### config.mk
export PLATFORM = ihp-sg13g2
export DESIGN_NAME = load_store_unit
export DESIGN_NICKNAME = d
export VERILOG_FILES = /design/src/rtl/load_store_unit.sv
export SDC_FILE = /design/constraint.sdc
export NUM_CORES = 1
export LEC_CHECK = 0
export BUFFER_PORTS_ARGS = -buffer_cell sg13g2_buf_2
export CORE_ASPECT_RATIO = 0.8
export CORE_MARGIN = 20
export CORE_UTILIZATION = 36
export DETAILED_ROUTE_END_ITERATION = 12
export GPL_TIMING_DRIVEN = 0
export PLACE_DENSITY = 0.57
export SYNTH_ARGS = -nofsm -noshare
export SYNTH_HDL_FRONTEND = slang
export SYNTH_SLANG_ARGS = --single-unit
### constraint.sdc
create_clock -name clk -period 4.26 [get_ports clk]
set_clock_uncertainty 0.1 [all_clocks]
set_input_delay 0.426 -clock clk [delete_from_list [all_inputs] [get_ports clk]]
set_output_delay 0.426 -clock clk [all_outputs]
set_load 0.01 [all_outputs]
### src/rtl/load_store_unit.sv
// Load/store unit: single-outstanding CPU data access to a one-port word memory.
// Sub-word stores are read-modify-write; misaligned/out-of-range requests fail without touching memory.
module load_store_unit #(
    parameter int IDX_W = 6
) (
    input  logic        clk,
    input  logic        reset,
    input  logic        req_valid,
    output logic        req_ready,
    input  logic        req_we,
    input  logic [1:0]  req_size,
    input  logic        req_unsigned,
    input  logic [31:0] req_addr,
    input  logic [31:0] req_wdata,
    output logic        resp_valid,
    output logic        resp_err,
    output logic [31:0] resp_rdata,
    output logic [6:0]  mem_addr,
    output logic [31:0] mem_wd,
    output logic        mem_memwrite,
    output logic        mem_memread,
    input  logic [31:0] mem_rd
);

    typedef enum logic [2:0] {IDLE, RD, CAP, WR, RESP} state_t;

    state_t             state;
    logic               we_q;
    logic               uns_q;
    logic [1:0]         size_q;
    logic [IDX_W+1:0]   addr_q;
    logic [31:0]        wdata_q;
    logic [31:0]        merge_q;

    logic               req_err;
    logic [7:0]         lane_b;
    logic [15:0]        lane_h;
    logic [31:0]        load_val;
    logic [31:0]        store_val;

    always_comb begin
        req_err = 1'b0;
        case (req_size)
            2'b01:   req_err = req_addr[0];
            2'b10:   req_err = |req_addr[1:0];
            2'b11:   req_err = 1'b1;
            default: req_err = 1'b0;
        endcase
        if (|(req_addr >> (IDX_W + 2)))
            req_err = 1'b1;
    end

    // Little-endian lane pick and extension of the captured memory word.
    always_comb begin
        case (addr_q[1:0])
            2'd0:    lane_b = mem_rd[7:0];
            2'd1:    lane_b = mem_rd[15:8];
            2'd2:    lane_b = mem_rd[23:16];
            default: lane_b = mem_rd[31:24];
        endcase
        lane_h = addr_q[1] ? mem_rd[31:16] : mem_rd[15:0];
        case (size_q)
            2'b00:   load_val = uns_q ? {24'h0, lane_b} : {{24{lane_b[7]}}, lane_b};
            2'b01:   load_val = uns_q ? {16'h0, lane_h} : {{16{lane_h[15]}}, lane_h};
            default: load_val = mem_rd;
        endcase
    end

    always_comb begin
        store_val = mem_rd;
        case (size_q)
            2'b00: begin
                case (addr_q[1:0])
                    2'd0:    store_val[7:0]   = wdata_q[7:0];
                    2'd1:    store_val[15:8]  = wdata_q[7:0];
                    2'd2:    store_val[23:16] = wdata_q[7:0];
                    default: store_val[31:24] = wdata_q[7:0];
                endcase
            end
            2'b01: begin
                if (addr_q[1]) store_val[31:16] = wdata_q[15:0];
                else           store_val[15:0]  = wdata_q[15:0];
            end
            default: store_val = wdata_q;
        endcase
    end

    always_ff @(posedge clk) begin
        if (reset) begin
            state      <= IDLE;
            we_q       <= 1'b0;
            uns_q      <= 1'b0;
            size_q     <= 2'b00;
            addr_q     <= '0;
            wdata_q    <= 32'h0;
            merge_q    <= 32'h0;
            resp_rdata <= 32'h0;
            resp_err   <= 1'b0;
        end else begin
            case (state)
                IDLE: begin
                    if (req_valid) begin
                        we_q    <= req_we;
                        uns_q   <= req_unsigned;
                        size_q  <= req_size;
                        addr_q  <= req_addr[IDX_W+1:0];
                        wdata_q <= req_wdata;
                        if (req_err) begin
                            resp_err   <= 1'b1;
                            resp_rdata <= 32'h0;
                            state      <= RESP;
                        end else if (req_we && req_size == 2'b10) begin
                            merge_q <= req_wdata;
                            state   <= WR;
                        end else begin
                            state <= RD;
                        end
                    end
                end
                RD:   state <= CAP;
                CAP: begin
                    if (we_q) begin
                        merge_q <= store_val;
                        state   <= WR;
                    end else begin
                        resp_rdata <= load_val;
                        resp_err   <= 1'b0;
                        state      <= RESP;
                    end
                end
                WR: begin
                    resp_rdata <= 32'h0;
                    resp_err   <= 1'b0;
                    state      <= RESP;
                end
                RESP:    state <= IDLE;
                default: state <= IDLE;
            endcase
        end
    end

    assign req_ready    = (state == IDLE);
    assign resp_valid   = (state == RESP);
    assign mem_memread  = (state == RD);
    assign mem_memwrite = (state == WR);
    assign mem_addr     = 7'(addr_q[IDX_W+1:2]);
    assign mem_wd       = merge_q;

endmodule

# ---- Yosys cells after proc, flatten, opt, wreduce, memory -nomap -nowiden
# Cells that the tools add are included.
dict set report word_totals {
  elab_cells 69
  inputBits 103
  latchBits 0
  ram_bits 0
  regBits 112
  memories 0
  out_inout_bits 76
  rom_bits 0
}
dict set report classes {
  muxes 32
  n_bitwise 0
  n_lt_le_gt_ge 0
  n_addsub 0
  mul 0
  n_shift 0
  n_eq_ne 16
  n_div 0
  n_reduce_logical 12
}
# op count
set ops {}
lappend ops {{$mux 32} 9}
lappend ops {{$pmux 32 s2} 3}
lappend ops {{$pmux 32 s3} 1}
lappend ops {{$mux 16} 3}
lappend ops {{$mux 8} 4}
lappend ops {{$pmux 8 s3} 1}
lappend ops {{$reduce_or 24->1} 1}
lappend ops {{$pmux 3 s4} 1}
lappend ops {{$mux 3} 3}
lappend ops {{$ne 2x2->1 const B} 4}
lappend ops {{$eq 2x1->1 const B} 3}
lappend ops {{$eq 2x2->1 const B} 3}
lappend ops {{$eq 3x2->1 const B} 2}
lappend ops {{$pmux 1 s3} 2}
lappend ops {{$reduce_and 5->1} 1}
lappend ops {{$logic_not 2->1} 2}
lappend ops {{$mux 1} 4}
lappend ops {{$ne 2x1->1 const B} 2}
lappend ops {{$reduce_and 4->1} 1}
lappend ops {{$eq 3x1->1 const B} 1}
lappend ops {{$eq 3x3->1 const B} 1}
lappend ops {{$logic_not 3->1} 1}
lappend ops {{$reduce_bool 3->1} 1}
lappend ops {{$reduce_or 3->1} 1}
lappend ops {{other kinds (5)} 5}

# ---- Longest topological paths before layout
# Gate-level depths: netlist (run 1).
dict set report logic_depth {
  word_depth 6
  ltp_mapped 10
  depth_no_buf 5
}

# ---- Least setup slack after synthesis (run 1)
# No wires, ideal clock.
dict set report synth_path {
  kind {input -> register}
  startpoint {input req_addr[9]}
  endpoint {register merge_q[10], in the netlist mem_wd[10]}
  setup_time_ps 118
  n_path_buf 3
  t_arrival_ps 1335
  setup_slack_ps 2707
  t_required_ps 4042
  path_stages 8
  path_cell_list {nor4_1 and4_1 nand4_1 buf_4 and2_1 buf_8 buf_16 mux2_1}
}
dict set report synth_via {
  elab_chain_cells 4
}
# element line_no
set synth_lines {}
lappend synth_lines {{start, declared} 13} ;# input logic [31:0] req_addr,
lappend synth_lines {{$reduce_or 24->1} 49} ;# if (|(req_addr >> (IDX_W + 2)))
lappend synth_lines {{$mux 1} 49}
lappend synth_lines {{$ne 2x2->1 (no source line)} -}
lappend synth_lines {{$reduce_and 5->1 (no source line)} -}
lappend synth_lines {{end signal, assigned} 113} ;# merge_q <= req_wdata;
lappend synth_lines {{end signal, assigned} 123} ;# merge_q <= store_val;
lappend synth_lines {{end, declared} 33} ;# logic [31:0] merge_q;
# Every way passes these cells.
# A chain may end at the register's enable or synchronous reset.

# ---- Worst setup path after layout (run 1)
dict set report layout_path {
  startpoint {register size_q[0]}
  endpoint {register merge_q[19], in the netlist mem_wd[19]}
}
dict set report layout_via {
  elab_chain_cells 4
  word_cells_on_any_way 5
  classes_between {1 x eq/ne; 3 x mux; 1 x reduce/logical}
}
# element line_no
set layout_lines {}
lappend layout_lines {{start, declared} 30} ;# logic [1:0] size_q;
lappend layout_lines {{start signal, assigned} 105} ;# size_q <= req_size;
lappend layout_lines {{$eq 2x1->1 / $logic_not 2->1 (equally long branches)} 71} ;# case (size_q)
lappend layout_lines {{$pmux 32 s2 (*)} 71}
lappend layout_lines {{$mux 32 (*)} 122} ;# if (we_q) begin
lappend layout_lines {{$pmux 32 s2 (*)} 100} ;# case (state)
# Mark *: on every way between the ends. The rest lies on a longest branch, timed or not. The select of a mux whose other input is x is not followed.

==> results by group, run 1 <==
Synth
  – Average cell area after synthesis: 15.9 um^2
  – Synth Register Bits: 112
  – Post-synthesis sequential area ratio: 0.457
  – Dominant synthesized flop cell: dfrbpq_1
  – Syn Std Cell Area: 12000 um^2
  – Unique masters post-synth: 35
  – Post-Synthesis Cells: 756
  – Synth warnings: 1

Outcome
  – Failing checks: fanout limit
  – Status: complete, but fails checks

Detailed routing
  – Vias/cell: 5.78
  – DRT Wirelength: 35.9 mm
  – Drt initial violations: 367
  – DRC viols: 0
  – DR pass1 iterations: 6
  – Avg WL per Cell: 32.2 um
  – DR vias: 6448
  – Final ANT Viol Nets: 0

Clock network
  – CTS resizes: 0
  – Worst skew pair latency: 0.31 ns
  – H-tree levels: 4
  – Clock Path Buffers: 2
  – Clock slew at reported path FFs: 0.03 ns
  – Num CTS Buffers: 17
  – CTS root buffer: buf_8
  – CTS tree: done
  – Hold_buf cts: 0
  – Clock sinks: 112
  – Post-CTS setup buffer count: 0

Setup path
  – Worst path cell trace: buf_2, buf_1, nand2b_1, buf_2, buf_1, buf_2, buf_1, a21oi_1, o21ai_1, a21oi_1, mux2_1
  – Worst path slowest cell: buf_1
  – CP max stage delay: 0.20 ns
  – Critical path class: reg2reg
  – Crit-path max FO: 8
  – CP endpoint kind: register
  – WP data required: 4.35 ns
  – FF-to-FF setup slack: 2.27 ns
  – Crit path launch type: register
  – Critical Path AT: 2.09 ns

Global route
  – First-pass GRT wire length: 51.6 mm
  – Largest net degree at the start of global routing: 17
  – Initial antenna violation count: 0
  – Congestion Overflow GR: 0
  – Tot GR Track Use: 0.0954
  – Vias in the first global route: 6755

STA
  – F_max: 502 MHz
  – Max-fanout violation count: 1
  – Setup-failing EPs final: 0
  – Rel. slew slack: 0.856
  – Worst-Margin Slew: 0.360 ns
  – Fin. Hold Viols: 0
  – RSZ-0062 raised after global routing: false
  – Period utilisation layout: 0.468
  – Setup_tns: 0 ns
  – Period minus WS final: 1.99 ns
  – Max Slew Vio Count: 0

Final layout
  – Cell area after layout: 15600 um^2
  – Fin nets: 1221
  – Share of cells above drive strength 1: 0.204
  – Antenna diodes: 0
  – Area grow syn2layout: 29.6%

Hold path
  – Hold Path Class: reg2reg

Floorplanning
  – Core ar.: 32400 um^2
  – Tap cells: 0
  – Starting density of the core: 0.371
  – # rows: 42
  – Die width: 244 um
  – Die H: 203 um
  – I/O pin total: 179
  – Die ar.: 49700 um^2

Placement
  – Area after DPL: 14800 um^2
  – Port Buf Inserts: 176
  – Detailed Place HPWL: 30.0 mm
  – Final GP Congestion: 0.615

Power and ir drop
  – Max VDD drop: 2.31 mV
  – Leakage Power: 1120 nW
  – Pwr per Cell Area: 166 nW/um^2

Run
  – Max-Cap Viols: 0
## cell usage after synthesis (2+ instances only)
| library cell | instances | area [um^2] |
|---|---|---|
| nor4_1 | 7 | 76.2 |
| buf_4 | 2 | 29.0 |
| nor3_1 | 6 | 54.4 |
| a22oi_1 | 26 | 282 |
| mux2_1 | 41 | 744 |
| nor2b_1 | 37 | 336 |
| inv_1 | 45 | 245 |
| nand4_1 | 9 | 98.0 |
| nor2_1 | 6 | 43.5 |
| and2_1 | 5 | 45.4 |
| nand2b_1 | 3 | 27.2 |
| nor3_2 | 2 | 32.7 |
| a21o_1 | 42 | 533 |
| nand2_1 | 113 | 820 |
| and3_1 | 12 | 152 |
| or3_1 | 5 | 63.5 |
| buf_8 | 5 | 118 |
| buf_16 | 3 | 136 |
| buf_1 | 51 | 370 |
| o21ai_1 | 32 | 290 |
| a21oi_1 | 116 | 1050 |
| buf_2 | 17 | 154 |
| nand3b_1 | 4 | 50.8 |
| and4_1 | 9 | 131 |
| nand3_1 | 2 | 18.1 |
| a221oi_1 | 31 | 450 |
| dfrbpq_1 | 112 | 5490 |
| nor2_2 | 3 | 32.7 |
| or2_1 | 4 | 36.3 |
## area by class of cell
type | count | area (um^2)
Buffer | 78 | 807
Fill cell | 2005 | 16800
Inverter | 45 | 245
Sequential cell | 112 | 5490
Timing Repair Buffer | 232 | 2000
Tie cell | 113 | 820
Clock buffer | 17 | 749
Multi-Input combinational cell | 519 | 5460
## final timing paths
kind / startpoint / endpoint / depth (start not counted)
worst min-delay path: resp_err$_SDFFE_PP0P_ / resp_err$_SDFFE_PP0P_ / 2
worst max-delay path: size_q[0]$_SDFFE_PP0P_ / mem_wd[19]$_SDFFE_PP0P_ / 11
worst max register to register: size_q[0]$_SDFFE_PP0P_ / mem_wd[19]$_SDFFE_PP0P_ / 11
worst min register to register: resp_err$_SDFFE_PP0P_ / resp_err$_SDFFE_PP0P_ / 2
## where the power goes
group | switching, mW | internal [mW] | total (mW)
logic | 0.152 | 0.0959 | 0.248
clock network | 0.311 | 0.563 | 0.875
registers | 0.0143 | 1.45 | 1.47
## worst max-delay path: cells and delay by family (launching register included)
kind | cells | cell delay, ns
buffers and inverters | 6 | 0.86
AO/OA/AOI/OAI | 3 | 0.47
flip-flops | 1 | 0.17
AND/OR/NAND/NOR | 1 | 0.14
multiplexers | 1 | 0.14
## layer usage
layer	vias up	GRT usage	routed length, um
Metal5	-	0.00120	202
Metal4	10	0.00122	676
Metal3	145	0.178	18500
Metal2	2933	0.203	16600
Metal1	3360	-	-
## cell usage in the layout (no fill, tap or decap), drive strengths merged, types with 32 or more instances in the layout
master / count
buf: 327
a21oi: 117
nand2: 114
dfrbpq: 112
tiehi: 112
inv: 45
a21o: 42
mux2: 41
nor2b: 37
o21ai: 32
## flip-flops by register name, indices dropped and copies added, names as in the netlist
| signal | cells |
|---|---|
| mem_wd | 32 |
| resp_rdata | 32 |
| wdata_q | 32 |
| addr_q | 8 |
| state | 3 |
| size_q | 2 |
| resp_err | 1 |
| uns_q | 1 |
| we_q | 1 |
## through the flow
stage	total power, mW	util	hold slack [ns]	instances	setup WS, ns
after detailed placement	1.73	0.458	0.181	1099	2.25
final	2.59	0.481	0.185	1116	2.27
after CTS	2.60	0.481	0.172	1116	2.32
after global placement	1.71	0.445	0.181	1043	2.46
after floorplan	1.61	-	0.176	867	2.71
after global routing	2.66	0.481	0.160	1116	2.14
## cells by family (layout without fill, tap and decap cells)
family	Yosys count	count (layout)	synth area share
compound gates	248	248	0.218
buf+inv	123	372	0.0876
flops	112	112	0.457
mux	42	42	0.0651
other cells	2	113	0.00121
simple gates	229	229	0.171
Note: power is estimated with default switching activity, not from simulation.
==> run 2, diff against run 1 <==
==> constraint.sdc (replaced) <==
create_clock -name clk -period 2 [get_ports clk]
set_clock_uncertainty 0.1 [all_clocks]
set_input_delay 0.2 -clock clk [delete_from_list [all_inputs] [get_ports clk]]
set_output_delay 0.2 -clock clk [all_outputs]
set_load 0.01 [all_outputs]
==> run 2 against run 1 <==
Net effect:
- the flow still finishes with violations (fanout limit)
- power is 120% higher
- sequential power is 110% higher
- register-to-register slack worse by 2.2 ns
- highest routed layer unchanged
- core utilization is 2.2 points higher
- critical path type unchanged
- maximum frequency is 5.4% higher
==> results by group, run 2 (synthesis gave the netlist of run 1 again) <==
Clock network
  – Clock Path Buffers: 2 (unchanged)
  – Post-CTS setup buffer count: 0 (unchanged)
  – CTS tree: done
  – CTS root buffer: buf_8
  – Clock slew at reported path FFs: 0.03 ns (about the same)
  – H-tree levels: 4 (unchanged)
  – Worst skew pair latency: 0.31 ns (about the same)
  – Num CTS Buffers: 17 (unchanged)
  – Clock sinks: 112 (unchanged)

Detailed routing
  – DRC viols: 0 (unchanged)
  – Top Metal Used: Metal5
  – DR vias: 6543 (+1.5%)
  – Wire length on Metal2: 16.9 mm (+2.1%)
  – Routed wl Metal3: 18.6 mm (+0.67%)
  – Final ANT Viol Nets: 0 (unchanged)
  – DR pass1 iterations: 4 (-2)
  – Avg WL per Cell: 31.4 um (-2.4%)
  – Drt initial violations: 343 (-6.5%)
  – Vias/cell: 5.65 (-2.3%)
  – DRT Wirelength: 36.4 mm (+1.4%)
  – Wire length on Metal4: 759 um (+12%)

Power and ir drop
  – Switch Pwr: 1.03 mW (+120%)
  – Pwr per Cell Area: 343 nW/um^2 (+110%)
  – Reg power frac: 0.561 (-0.006)
  – Comb power frac: 0.105 (+0.009)
  – Int Pwr: 4.55 mW (+120%)
  – Clk pwr share: 0.334 (-0.004)
  – Leakage Power: 1090 nW (-2.3%)
  – Max VDD drop: 4.92 mV (+110%)
  – Switching share of power: 0.184 (+0.000307)

STA
  – Period minus WS final: 1.89 ns (-0.102 ns)
  – Worst-Margin Slew: 0.362 ns (+0.00216 ns)
  – Period utilisation layout: 0.946 (+0.478)
  – Setup_tns: 0 ns (unchanged)
  – Setup-failing EPs final: 0 (unchanged)
  – Hold WS: 0.0187 ns (-0.166 ns)
  – Rel. slew slack: 0.856 (-0.000862)
  – Max Slew Vio Count: 0 (unchanged)
  – Fin. Hold Viols: 0 (unchanged)
  – Max-fanout violation count: 1 (unchanged)
  – F_max: 529 MHz (+5.4%)
  – RSZ-0062 raised after global routing: false

Placement
  – Detailed Place HPWL: 30.0 mm (unchanged)
  – Port Buf Inserts: 176 (unchanged)
  – Final GP Congestion: 0.615 (unchanged)

Final layout
  – Antenna diodes: 0 (unchanged)
  – Commonest non-fill, non-tap cell in the layout: buf_2
  – Area grow syn2layout: 35.5%
  – Most frequent cells in the layout: buf_2, a21oi_1, nand2_1, dfrbpq_1, tiehi
  – Share of cells above drive strength 1: 0.199 (-0.00499)
  – Fin nets: 1264 (+3.5%)

Outcome
  – Status: complete, but fails checks
  – Failing checks: fanout limit

Setup path
  – Critical Path AT: 1.98 ns (-0.11 ns)
  – WP data required: 2.09 ns (-2.26 ns)
  – Crit-path max FO: 8 (unchanged)
  – CP endpoint kind: register
  – Crit path launch type: register
  – Critical path class: reg2reg

Global route
  – Vias in the first global route: 6978 (+3.3%)
  – Initial antenna violation count: 0 (unchanged)
  – Tot GR Track Use: 0.0966 (+0.00126)
  – Largest net degree at the start of global routing: 17 (unchanged)
  – Congestion Overflow GR: 0 (unchanged)
  – First-pass GRT wire length: 52.6 mm (+1.9%)

Floorplanning
  – Die ar.: 49700 um^2 (unchanged)
  – Tap cells: 0 (unchanged)
  – Die H: 203 um (unchanged)
  – Starting density of the core: 0.371 (unchanged)
  – I/O pin total: 179 (unchanged)
  – # rows: 42 (unchanged)
  – Core ar.: 32400 um^2 (unchanged)
  – Die width: 244 um (unchanged)

Run
  – Max-Cap Viols: 0 (unchanged)

Hold path
  – Hold Path Class: in2reg
-- run 2: changes by cell type in the layout (fill, tap and decap cells not counted), sizes merged --
cell | previous run | this run
dlygate4sd3 | 0 | 43
-- run 2: metal layers --
metal	up-vias	global-route usage
Metal5	-	0.00120
Metal4	9	0.00191
Metal3	118	0.178
Metal2	2970	0.207
Metal1	3446	-
-- run 2: critical path, cell delays in order (launching register included) --
cell and delay, ns:
dfrbpq_1 0.19, buf_8 0.08, nor2_2 0.05, buf_1 0.15, nand2_1 0.06, buf_1 0.11
buf_1 0.21, buf_2 0.16, buf_1 0.19, a221oi_1 0.09, a221oi_1 0.24, mux2_1 0.15
-- run 2: cell type report --
cell class | count | area, um^2
multi-input cells | 519 | 5460
inverters | 45 | 245
flip-flops and latches | 112 | 5490
clock buffers | 17 | 749
plain buffers | 78 | 807
repair buffers | 275 | 2710
tie cells | 113 | 820
fillers | 1950 | 16100
-- run 2: final timing paths --
check | to | slack [ns] | startpoint | cells past startpoint
min | wdata_q[31]$_SDFFE_PP0P_ | 0.02 | req_wdata[31] | 3
max | mem_wd[30]$_SDFFE_PP0P_ | 0.11 | state[2]$_SDFFE_PP0P_ | 11
min reg2reg | resp_err$_SDFFE_PP0P_ | 0.18 | resp_err$_SDFFE_PP0P_ | 2
max reg2reg | mem_wd[30]$_SDFFE_PP0P_ | 0.11 | state[2]$_SDFFE_PP0P_ | 11
-- run 2: per-stage QoR --
step | utilization | area [um^2] | power (mW) | std cells | setup WS [ns]
2_1_floorplan | - | 12800 | 3.43 | 867 | 0.624
3_3_place_gp | 0.445 | 14400 | 3.65 | 1043 | 0.407
3_5_place_dp | 0.458 | 14800 | 3.67 | 1099 | 0.0566
4_1_cts | 0.502 | 16300 | 5.59 | 1159 | 0.0572
5_1_grt | 0.503 | 16300 | 5.74 | 1159 | 0.0254
6_report | 0.503 | 16300 | 5.58 | 1159 | 0.108
-- run 2: power by group through the flow --
stage	Combinational [mW]	Clock (mW)	Sequential, mW
after floorplan	0.289	0	3.14
after global placement	0.489	0	3.16
after detailed placement	0.518	0	3.16
after CTS	0.574	1.89	3.13
after global routing	0.638	1.97	3.13
final	0.585	1.86	3.13
-- run 2: repair_timing --
action | CTS | global route
endpoints found under the hold margin | 43 | 0
hold buffers | 43 | 0
endpoints found under the setup margin | 0 | 6
resized for setup | 0 | 3
==> run 3, diff against run 2 <==
--- a/config.mk
+++ b/config.mk
@@ -9,9 +9,11 @@
 export CORE_ASPECT_RATIO = 0.8
 export CORE_MARGIN = 20
 export CORE_UTILIZATION = 36
+export CTS_CLUSTER_DIAMETER = 40
 export DETAILED_ROUTE_END_ITERATION = 12
 export GPL_TIMING_DRIVEN = 0
 export PLACE_DENSITY = 0.57
+export REMOVE_ABC_BUFFERS = 1
 export SYNTH_ARGS = -nofsm -noshare
 export SYNTH_HDL_FRONTEND = slang
 export SYNTH_SLANG_ARGS = --single-unit
==> run 3 against run 2 <==
Net effect:
- final cell count decreased by 2.8%
- highest routed layer unchanged
- combinational power shrank 5.5%
- clock-buffer cell count unchanged
- the flow still finishes with violations (fanout limit)
- global-route usage down 0.36 points
- hold slack improved by 0.032 ns
- first-iteration DRC count fell by 12%
- wire length fell by 3.4%
==> results by group, run 3 (synthesis gave the netlist of run 1 again) <==
Clock network
  – Worst skew pair latency: 0.30 ns (about the same)
  – Clock slew at reported path FFs: 0.03 ns (about the same)
  – CTS root buffer: buf_8
  – H-tree levels: 4 (unchanged)
  – Clock sinks: 112 (unchanged)
  – CTS tree: done
  – Clock Path Buffers: 2 (unchanged)
  – Num CTS Buffers: 17 (unchanged)

Final layout
  – Antenna diodes: 0 (unchanged)
  – Final Non-Filler Cells: 1126 (-2.8%)
  – Fin nets: 1231 (-2.6%)
  – Share of cells above drive strength 1: 0.207 (+0.00762)
  – Commonest non-fill, non-tap cell in the layout: buf_2
  – Area grow syn2layout: 32.5%
  – Fin util: 0.491 (-0.0114)
  – Most frequent cells in the layout: buf_2, a21oi_1, nand2_1, dfrbpq_1, tiehi

Setup path
  – CP max stage delay: 0.18 ns (-0.06 ns)
  – Critical path buffer and inverter count: 10 (+4)
  – Worst path cell trace: buf_2, buf_2, buf_2, buf_2, inv_1, buf_1, nand3b_1, buf_4, buf_1, buf_1, buf_2, a21oi_1, a21o_1
  – Critical path class: in2reg
  – Crit path launch type: input pin
  – Cell mode on critical path: buf_2
  – Path length in cells of the critical path: 13 (+2)
  – Worst r2r src: addr_q[1]$_SDFFE_PP0P_
  – Crit-path max FO: 8 (unchanged)
  – Crit path to: resp_rdata[13]$_SDFFE_PP0P_
  – CP endpoint kind: register
  – Cell family with most CP delay: buffers and inverters
  – Reg-to-reg critical path endpoint: mem_wd[11]$_SDFFE_PP0P_
  – Critical Path AT: 1.95 ns (-0.03 ns)
  – Worst setup path start: reset
  – WP data required: 2.09 ns (about the same)
  – FF-to-FF setup slack: 0.15 ns (+0.04 ns)
  – Reg2Reg Depth: 11 (unchanged)
  – Worst path slowest cell: buf_2

Placement
  – Dpl cells: 1058 (-3.7%)
  – Final GP Congestion: 0.520 (-15%)
  – Detailed Place HPWL: 28.2 mm (-6.0%)
  – Port Buf Inserts: 177 (+0.57%)

Power and ir drop
  – Switching share of power: 0.182 (-0.00185)
  – Clk pwr share: 0.336 (+0.002)
  – Switch Pwr: 1.01 mW (-1.6%)
  – Leakage Power: 1110 nW (+1.5%)
  – Int Pwr: 4.53 mW (-0.36%)
  – Comb power frac: 0.100 (-0.005)
  – Total power: 5.54 mW (-0.58%)
  – Max VDD drop: 6.61 mV (+34%)
  – Pwr per Cell Area: 348 nW/um^2 (+1.7%)
  – Reg power frac: 0.564 (+0.003)

STA
  – Period minus WS final: 1.86 ns (-0.0300 ns)
  – Setup-failing EPs final: 0 (unchanged)
  – Hold WS: 0.0507 ns (+0.0320 ns)
  – Rel. slew slack: 0.832 (-0.0238)
  – Fin. Hold Viols: 0 (unchanged)
  – Max-fanout violation count: 1 (unchanged)
  – Worst-Margin Slew: 0.422 ns (+0.0596 ns)
  – F_max: 537 MHz (+1.6%)
  – Max Slew Vio Count: 0 (unchanged)
  – Period utilisation layout: 0.931 (-0.0150)
  – RSZ-0062 raised after global routing: false

Outcome
  – Status: complete, but fails checks
  – Failing checks: fanout limit

Detailed routing
  – Drt initial violations: 303 (-12%)
  – DR pass1 iterations: 4 (unchanged)
  – Avg WL per Cell: 31.2 um (-0.58%)
  – DRT Wirelength: 35.2 mm (-3.4%)
  – DRC viols: 0 (unchanged)
  – DR vias: 6437 (-1.6%)
  – Final ANT Viol Nets: 0 (unchanged)
  – Vias/cell: 5.72 (+1.3%)

Floorplanning
  – Core ar.: 32400 um^2 (unchanged)
  – Starting density of the core: 0.371 (unchanged)
  – Die ar.: 49700 um^2 (unchanged)
  – # rows: 42 (unchanged)
  – Tap cells: 0 (unchanged)
  – Die width: 244 um (unchanged)
  – I/O pin total: 179 (unchanged)
  – Die H: 203 um (unchanged)

Global route
  – Initial antenna violation count: 0 (unchanged)
  – Vias in the first global route: 6914 (-0.92%)
  – Tot GR Track Use: 0.0931 (-0.00356)
  – Largest net degree at the start of global routing: 17 (unchanged)
  – First-pass GRT wire length: 51.4 mm (-2.3%)
  – Congestion Overflow GR: 0 (unchanged)

Run
  – Max-Cap Viols: 0 (unchanged)

Hold path
  – Hold Path Stages: 2 (-1)
  – Hold Path Class: in2reg
## run 3: changes by cell type in the layout (fill, tap and decap cells not counted), sizes merged
cell | previous run | this run
buf | 327 | 293
dlygate4sd3 | 43 | 44
## run 3: power by group through the flow
stage          clock, mW  sequential [mW]  combinational [mW]
2_1_floorplan          0             3.16               0.223
3_3_place_gp           0             3.18               0.426
3_5_place_dp           0             3.16               0.479
4_1_cts             1.90             3.13               0.548
5_1_grt             1.98             3.13               0.609
6_report            1.86             3.13               0.553
## run 3: repair_timing
action                                  in CTS  in global routing
hold endpoints to repair                    44                  0
endpoints found under the setup margin      57                 41
hold buffers                                44                  0
pin swaps                                    5                  1
cloned                                       0                  0
setup buffers                                9                  2
resized for setup                           18                 11
## run 3: layout make-up
class | count | area [um^2]
multi-input cells | 519 | 5480
fillers | 1980 | 16500
clock buffers | 17 | 749
repair buffers | 320 | 3130
flip-flops and latches | 112 | 5490
inverters | 45 | 245
tie cells | 113 | 820
## run 3: worst min path at each step
stage	from	to	slack [ns]
4_1_cts	mem_rd[6]	resp_rdata[6]$_SDFFE_PP0P_	0.03
2_1_floorplan	reset	addr_q[0]$_SDFFE_PP0P_	0.15
3_3_place_gp	resp_err$_SDFFE_PP0P_	resp_err$_SDFFE_PP0P_	0.18
3_5_place_dp	resp_err$_SDFFE_PP0P_	resp_err$_SDFFE_PP0P_	0.18
5_1_grt	reset	wdata_q[23]$_SDFFE_PP0P_	0.03
6_report	reset	wdata_q[23]$_SDFFE_PP0P_	0.05
## run 3: layer usage
layer	vias to the layer above	part of all wire	global-route usage	routed length, um
Metal4	2	0.025	0.00235	880
Metal3	108	0.47	0.159	16500
Metal2	2960	0.51	0.216	17800
Metal1	3367	-	-	-
Metal5	-	0.00020	0	7
## run 3: through the flow
stage	worst slack, ns	instance area [um^2]	setup TNS, ns
finish	0.138	15900	0
global route	0.0282	15900	0
CTS	0.00192	15900	0
detailed placement	-0.654	14300	-21.97
global placement	-1.63	13600	-118.39
floorplan	-0.170	12000	-7.49
